$ cat src/rtl/vfs_pkg.sv
// Shared types and helpers for the triple-buffer video frame scheduler.
package vfs_pkg;

    typedef enum logic [1:0] {
        IDLE,
        WAIT_VSYNC,
        START,
        RUN
    } vfs_state_t;

    typedef logic [1:0] buf_idx_t;

    localparam int unsigned NUM_BUFS = 3;

    // With three buffers indexed 0..2 the indices sum to 3, so the free one is 3-a-b.
    function automatic buf_idx_t third_idx(buf_idx_t a, buf_idx_t b);
        return 2'd3 - a - b;
    endfunction

endpackage

$ cat src/rtl/video_frame_scheduler_if.sv
// Producer write-path and DMA-master control signals of the frame scheduler.
interface video_frame_scheduler_if #(
    parameter int unsigned ADDR_W = 32
);
    logic              wr_frame_done;
    logic [ADDR_W-1:0] wr_base_addr;
    logic              dma_busy;
    logic              dma_done;
    logic              dma_start;
    logic [ADDR_W-1:0] dma_start_addr;

    modport master (
        input  wr_frame_done,
        input  dma_busy,
        input  dma_done,
        output wr_base_addr,
        output dma_start,
        output dma_start_addr
    );

    modport slave (
        output wr_frame_done,
        output dma_busy,
        output dma_done,
        input  wr_base_addr,
        input  dma_start,
        input  dma_start_addr
    );
endinterface

$ cat src/rtl/vfs_buf_tracker.sv
// Tracks displayed / written / ready buffer indices; the drop strobe exists only
// when VFS_STATS_EN is defined.
module vfs_buf_tracker
    import vfs_pkg::*;
(
    input  logic     clk,
    input  logic     reset,
    input  logic     wr_frame_done,
    input  logic     take,
    output buf_idx_t disp_idx_next,
    output buf_idx_t wr_idx_next
`ifdef VFS_STATS_EN
    ,
    output logic     drop
`endif
);

    buf_idx_t disp_idx, wr_idx, ready_idx;
    logic     ready_valid;

    buf_idx_t disp_n, wr_n, ready_n;
    logic     ready_valid_n;
    logic     drop_n;

    always_comb begin
        disp_n        = disp_idx;
        wr_n          = wr_idx;
        ready_n       = ready_idx;
        ready_valid_n = ready_valid;
        drop_n        = 1'b0;
        if (wr_frame_done && take) begin
            // Completion applies first, so the consumer takes the frame just written.
            disp_n        = wr_idx;
            wr_n          = third_idx(disp_idx, wr_idx);
            ready_valid_n = 1'b0;
            drop_n        = ready_valid;
        end else if (wr_frame_done) begin
            ready_n       = wr_idx;
            ready_valid_n = 1'b1;
            wr_n          = third_idx(disp_idx, wr_idx);
            drop_n        = ready_valid;
        end else if (take && ready_valid) begin
            disp_n        = ready_idx;
            ready_valid_n = 1'b0;
        end
    end

    always_ff @(posedge clk or posedge reset) begin
        if (reset) begin
            disp_idx    <= 2'd0;
            wr_idx      <= 2'd1;
            ready_idx   <= 2'd2;
            ready_valid <= 1'b0;
        end else begin
            disp_idx    <= disp_n;
            wr_idx      <= wr_n;
            ready_idx   <= ready_n;
            ready_valid <= ready_valid_n;
        end
    end

    assign disp_idx_next = disp_n;
    assign wr_idx_next   = wr_n;
`ifdef VFS_STATS_EN
    assign drop          = drop_n;
`endif

endmodule

$ cat src/rtl/video_frame_scheduler.sv
// Triple-buffer controller sequencing the video read DMA on each vsync.
// Define VFS_STATS_EN to add the frames_shown / frames_dropped counters.
module video_frame_scheduler
    import vfs_pkg::*;
#(
    parameter int unsigned       ADDR_W      = 32,
    parameter logic [ADDR_W-1:0] BASE_ADDR   = '0,
    parameter logic [ADDR_W-1:0] FRAME_BYTES = ADDR_W'(32'd3686400)
) (
    input  logic                     clk,
    input  logic                     reset,
    input  logic                     enable,
    input  logic                     vsync_edge,
    input  logic                     clear_status,
    video_frame_scheduler_if.master  bus,
    output logic [ADDR_W-1:0]        disp_base_addr,
    output logic                     late_vsync
`ifdef VFS_STATS_EN
    ,
    output logic [15:0]              frames_shown,
    output logic [15:0]              frames_dropped
`endif
);

    function automatic logic [ADDR_W-1:0] buf_addr(buf_idx_t i);
        return BASE_ADDR + FRAME_BYTES * ADDR_W'(i);
    endfunction

    vfs_state_t state, state_n;
    logic       take;
    logic       late_set;
    logic       dma_start;

    buf_idx_t          disp_idx_next, wr_idx_next;
    logic [ADDR_W-1:0] wr_base_addr_q;
    logic [ADDR_W-1:0] dma_start_addr_q;

`ifdef VFS_STATS_EN
    logic drop;
`endif

    vfs_buf_tracker u_buf_tracker (
        .clk           (clk),
        .reset         (reset),
        .wr_frame_done (bus.wr_frame_done),
        .take          (take),
        .disp_idx_next (disp_idx_next),
        .wr_idx_next   (wr_idx_next)
`ifdef VFS_STATS_EN
        ,
        .drop          (drop)
`endif
    );

    always_comb begin
        state_n   = state;
        take      = 1'b0;
        late_set  = 1'b0;
        dma_start = 1'b0;
        case (state)
            IDLE: begin
                if (enable) state_n = WAIT_VSYNC;
            end
            WAIT_VSYNC: begin
                if (!enable) begin
                    state_n = IDLE;
                end else if (vsync_edge) begin
                    if (bus.dma_busy) begin
                        late_set = 1'b1;
                    end else begin
                        take    = 1'b1;
                        state_n = START;
                    end
                end
            end
            START: begin
                dma_start = 1'b1;
                state_n   = RUN;
            end
            RUN: begin
                // A vsync during a running frame is flagged, never queued.
                if (vsync_edge) late_set = 1'b1;
                if (bus.dma_done) state_n = enable ? WAIT_VSYNC : IDLE;
            end
            default: state_n = IDLE;
        endcase
    end

    always_ff @(posedge clk or posedge reset) begin
        if (reset) begin
            state <= IDLE;
        end else begin
            state <= state_n;
        end
    end

    always_ff @(posedge clk or posedge reset) begin
        if (reset) begin
            wr_base_addr_q   <= buf_addr(2'd1);
            disp_base_addr   <= buf_addr(2'd0);
            dma_start_addr_q <= buf_addr(2'd0);
        end else begin
            wr_base_addr_q <= buf_addr(wr_idx_next);
            disp_base_addr <= buf_addr(disp_idx_next);
            if (take) dma_start_addr_q <= buf_addr(disp_idx_next);
        end
    end

    always_ff @(posedge clk or posedge reset) begin
        if (reset) begin
            late_vsync <= 1'b0;
        end else if (clear_status) begin
            late_vsync <= 1'b0;
        end else if (late_set) begin
            late_vsync <= 1'b1;
        end
    end

`ifdef VFS_STATS_EN
    always_ff @(posedge clk or posedge reset) begin
        if (reset) begin
            frames_shown   <= '0;
            frames_dropped <= '0;
        end else if (clear_status) begin
            frames_shown   <= '0;
            frames_dropped <= '0;
        end else begin
            if (dma_start && frames_shown != '1) frames_shown <= frames_shown + 16'd1;
            if (drop && frames_dropped != '1) frames_dropped <= frames_dropped + 16'd1;
        end
    end
`endif

    assign bus.dma_start      = dma_start;
    assign bus.dma_start_addr = dma_start_addr_q;
    assign bus.wr_base_addr   = wr_base_addr_q;

endmodule

$ cat src/flat_wrapper.sv
// flat-port wrapper written by rule: the top's interface ports become plain ports
module video_frame_scheduler_flat import vfs_pkg::*;
#(
    parameter int unsigned       ADDR_W      = 32,
    parameter logic [ADDR_W-1:0] BASE_ADDR   = '0,
    parameter logic [ADDR_W-1:0] FRAME_BYTES = ADDR_W'(32'd3686400)
)
  (clk, reset, enable, vsync_edge, clear_status, disp_base_addr, late_vsync, bus_wr_frame_done, bus_dma_busy, bus_dma_done, bus_wr_base_addr, bus_dma_start, bus_dma_start_addr);
  video_frame_scheduler_if #(.ADDR_W(ADDR_W)) bus_i ();
  input  logic clk;
  input  logic reset;
  input  logic enable;
  input  logic vsync_edge;
  input  logic clear_status;
  output logic [ADDR_W-1:0] disp_base_addr;
  output logic late_vsync;
  input wire logic [$bits(bus_i.wr_frame_done)-1:0] bus_wr_frame_done;
  input wire logic [$bits(bus_i.dma_busy)-1:0] bus_dma_busy;
  input wire logic [$bits(bus_i.dma_done)-1:0] bus_dma_done;
  output wire logic [$bits(bus_i.wr_base_addr)-1:0] bus_wr_base_addr;
  output wire logic [$bits(bus_i.dma_start)-1:0] bus_dma_start;
  output wire logic [$bits(bus_i.dma_start_addr)-1:0] bus_dma_start_addr;
  assign bus_i.wr_frame_done = bus_wr_frame_done;
  assign bus_i.dma_busy = bus_dma_busy;
  assign bus_i.dma_done = bus_dma_done;
  assign bus_wr_base_addr = bus_i.wr_base_addr;
  assign bus_dma_start = bus_i.dma_start;
  assign bus_dma_start_addr = bus_i.dma_start_addr;
  video_frame_scheduler #(.ADDR_W(ADDR_W), .BASE_ADDR(BASE_ADDR), .FRAME_BYTES(FRAME_BYTES)) u_core (.clk(clk), .reset(reset), .enable(enable), .vsync_edge(vsync_edge), .clear_status(clear_status), .bus(bus_i), .disp_base_addr(disp_base_addr), .late_vsync(late_vsync));
endmodule
$ cat config.mk
export PLATFORM = asap7
export DESIGN_NAME = video_frame_scheduler_flat
export DESIGN_NICKNAME = d
export VERILOG_FILES = /design/src/rtl/vfs_pkg.sv /design/src/rtl/video_frame_scheduler_if.sv /design/src/rtl/vfs_buf_tracker.sv /design/src/rtl/video_frame_scheduler.sv /design/src/flat_wrapper.sv
export SDC_FILE = /design/constraint.sdc
export NUM_CORES = 1
export LEC_CHECK = 0
export BUFFER_PORTS_ARGS = -buffer_cell BUFx4_ASAP7_75t_R
export CAP_MARGIN = 40
export CORE_ASPECT_RATIO = 0.8
export CORE_MARGIN = 1
export CORE_UTILIZATION = 45
export CORNER = TC
export DETAILED_ROUTE_END_ITERATION = 8
export PLACE_DENSITY_LB_ADDON = 0.08
export SETUP_SLACK_MARGIN = 40.0
export SLEW_MARGIN = 40
export SYNTH_ARGS = -nofsm -noshare
export SYNTH_HDL_FRONTEND = slang
export SYNTH_SLANG_ARGS = --single-unit
export TNS_END_PERCENT = 100
$ cat constraint.sdc
# times in ps, capacitances in fF
create_clock -name clk -period 332 [get_ports clk]
set_input_delay 49.8 -clock clk [delete_from_list [all_inputs] [get_ports clk]]
set_output_delay 49.8 -clock clk [all_outputs]
set_load 2 [all_outputs]
==> run_results.csv <==
group,metric,value,unit
sta,drv_slew,0,
drt,route.detailed.drc,0,
floorplanning,die_area,82.1,um2
sta,post-route-period-util,0.847,
pwr,p_leak,0.0148,uW
finish,instances_no_fill,291,
global_routing,grt_usage,0.0539,
setup_path,r2r-start,"u_core.state[0]",
drt,wl_m4,44,um
clock_tree,path_clk_slew,42,ps
synthesis,yosysWarningCount,1,
clock_tree,numCtsBuffers,3,
setup_path,reg2reg_slack,51,ps
drt,post_drt_wl_per_cell,1.31,um
drt,m3WireLength,157,um
placed_design,place_inst,287,
setup_path,critPathMaxStageDelay,80,ps
global_routing,grt.overflow.total,0,
placed_design,place.gp.congestion,0.499,
setup_path,cp.arrival,317,ps
pwr,peakVddDrop,0.00481,V
sta,fin_skew,4.63,ps
synthesis,ys_ff_latch,24,
finish,num_antenna_cells,0,
synthesis,avgSynthCellArea,0.116,um2
global_routing,grt_pass1_wl,565,um
hold_path,min_from,"clear_status",
floorplanning,fp-row-count,23,
clock_tree,clock_sinks,24,
setup_path,crit_chain,"INVx1, AND5x2, AO21x1, OA211x2, OA31x2",
drt,routed_wl,381,um
setup_path,r2r_cells,5,
clock_tree,clk_path_buf_depth,2,
synthesis,synthCells,192,
sta,rsz0062_at_grt,"false",
job,drv_cap,0,
sta,slew_headroom,0.561,
hold_path,hold_end,"u_core.late_vsync",
clock_tree,cts_tree,"done",
setup_path,path_max_fanout,7,
hold_path,hold_depth,2,
global_routing,grt_max_degree,16,
floorplanning,core,48.6,um2
placed_design,dpl.hpwl,322,um
finish,layout_commonest_cell,"TIELOx1",
setup_path,cp-start-kind,"flop",
sta,max_freq,3560,MHz
setup_path,r2r_end,"u_core.bus.dma_start_addr[20]",
drt,first_pass_iters,4,
drt,ant_nets,0,
synthesis,synth.distinct_cells,25,
finish,final_nets,254,
synthesis,yosys-top-cells-area,"DFFASRHQNx1 41%, BUFx2 26%, INVx1 5.5%, NAND2x1 4.3%, AND2x2 3.1%",
sta,worst_slew_pin_slew,141,ps
clock_tree,htreeDepth,1,
clock_tree,cts-resized-gates,0,
synthesis,synth_top_area_cell,"DFFASRHQNx1",
sta,fin_tns_setup,0,ps
hold_path,min_path_type,"input pin to flop",
floorplanning,die_w,9.88,um
clock_tree,cts-hold-fix-buffers,0,
setup_path,cp.required,367,ps
pwr,p_per_area,16400,nW/um2
floorplanning,die_h,8.31,um
global_routing,grt_pass1_vias,1313,
floorplanning,io_pins,106,
drt,routed-via-count,1375,
synthesis,yosys.area.top_type_share,0.407,
sta,fin_crit,281,ps
finish,mostFrequentLayoutCells,"75 x TIELOx1, 30 x BUFx4, 28 x INVx1",
setup_path,slowest_stage,"DFFASRHQNx1",
finish,final_layout_size_suffix_gt1_frac,0.253,
synthesis,synth_area,22.4,um2
synthesis,yosysSeqAreaShare,0.407,
drt,dr.first_iter.drc_count,6,
drt,viasPerCell,4.73,
clock_tree,clockRootBuffer,"BUFx2",
floorplanning,start_util,0.460,
run_status,status,"completed",
clock_tree,cts_setup_buffers,0,
setup_path,setup.worst_path.class,"flop to flop",
finish,syn_to_final_growth,14.3,%
drt,wl_m2,132,um
sta,hold_violations,0,
clock_tree,worstSkewPairLatency,50,ps
setup_path,end_kind,"flop",
placed_design,port_buffers,30,
sta,setup_violations,0,
cell families after synthesis:
family / Yosys count / share of synthesized area
buf+inv: 109 / 0.321
xor+xnor: 3 / 0.0215
flops: 24 / 0.407
compound gates: 22 / 0.110
other cells: 2 / 0.00391
simple gates: 32 / 0.136
critical path, delay by kind of cell, from the launching register on:
family / cells / cell delay, ps
simple gates: 1 / 54
flops: 1 / 80
buf+inv: 1 / 25
compound gates: 3 / 106
synthesized netlist by cell type (all sizes together):
cell type and instances:
XNOR2 3, AOI22 1, BUF 80, AOI211 1
OR3 6, NOR2 1, AND5 1, OA31 1
OR2 3, DFFASRHQN 24, AO21 8, OA21 6
AOI21 3, AO32 1, INV 29, NAND2 11
OR5 1, AND4 1, AND2 8, TIEHI 1
OA211 1, TIELO 1
per-stage QoR:
step                      power (uW)  worst slack, ps  hold WS, ps  instance area (um2)   util
final                            420             50.7         4.73                 25.6  0.526
after global placement           386             63.2         59.2                 25.3  0.520
after global routing             437             42.9         2.05                 25.6  0.526
after floorplan                  332             63.6         44.4                 26.6      -
after CTS                        423             50.5         3.26                 25.6  0.526
after detailed placement         387             58.3         59.5                 25.3  0.520
flip-flops by register name (all words and copies together) (netlist names):
signal	flops
u_core.disp_base_addr	5
u_core.u_buf_tracker.disp_idx	1
u_core.bus.wr_base_addr	5
u_core.u_buf_tracker.ready_valid	1
u_core.u_buf_tracker.ready_idx	2
u_core.late_vsync	1
u_core.state	2
u_core.u_buf_tracker.wr_idx	1
u_core.bus.dma_start_addr	6
worst max-delay path by stage:
| stage | from | end | cells past startpoint |
|---|---|---|---|
| final | u_core.state[0] | u_core.bus.dma_start_addr[20] | 5 |
| after global routing | u_core.state[0] | u_core.bus.dma_start_addr[20] | 5 |
| after CTS | u_core.state[0] | u_core.bus.dma_start_addr[20] | 5 |
| after detailed placement | u_core.state[0] | u_core.bus.dma_start_addr[20] | 5 |
| after global placement | u_core.state[0] | u_core.bus.dma_start_addr[20] | 5 |
| after floorplan | u_core.state[0] | u_core.bus.dma_start_addr[20] | 6 |
layer usage:
metal / share of wire / GRT usage
M4: 0.12 / 0.0375
M7: 0 / 0
M3: 0.41 / 0.0910
M2: 0.35 / 0.109
M5: 0.12 / 0.0318
M6: 0 / 0
power by group:
group          internal (uW)  switching [uW]  total (uW)
logic                    121             108         229
clock network           10.7            26.4        37.1
registers                134            20.3         154
cell type report:
class,instances,area (um2)
fill,307,23.1
sequential,24,9.10
multi-input combinational,57,5.99
tie,99,4.33
timing repair buffer,32,3.24
tap,46,1.34
inverter,29,1.28
clock buffer,3,0.219
clock inverter,1,0.0729
No activity file was read; power rests on OpenSTA's default activity.
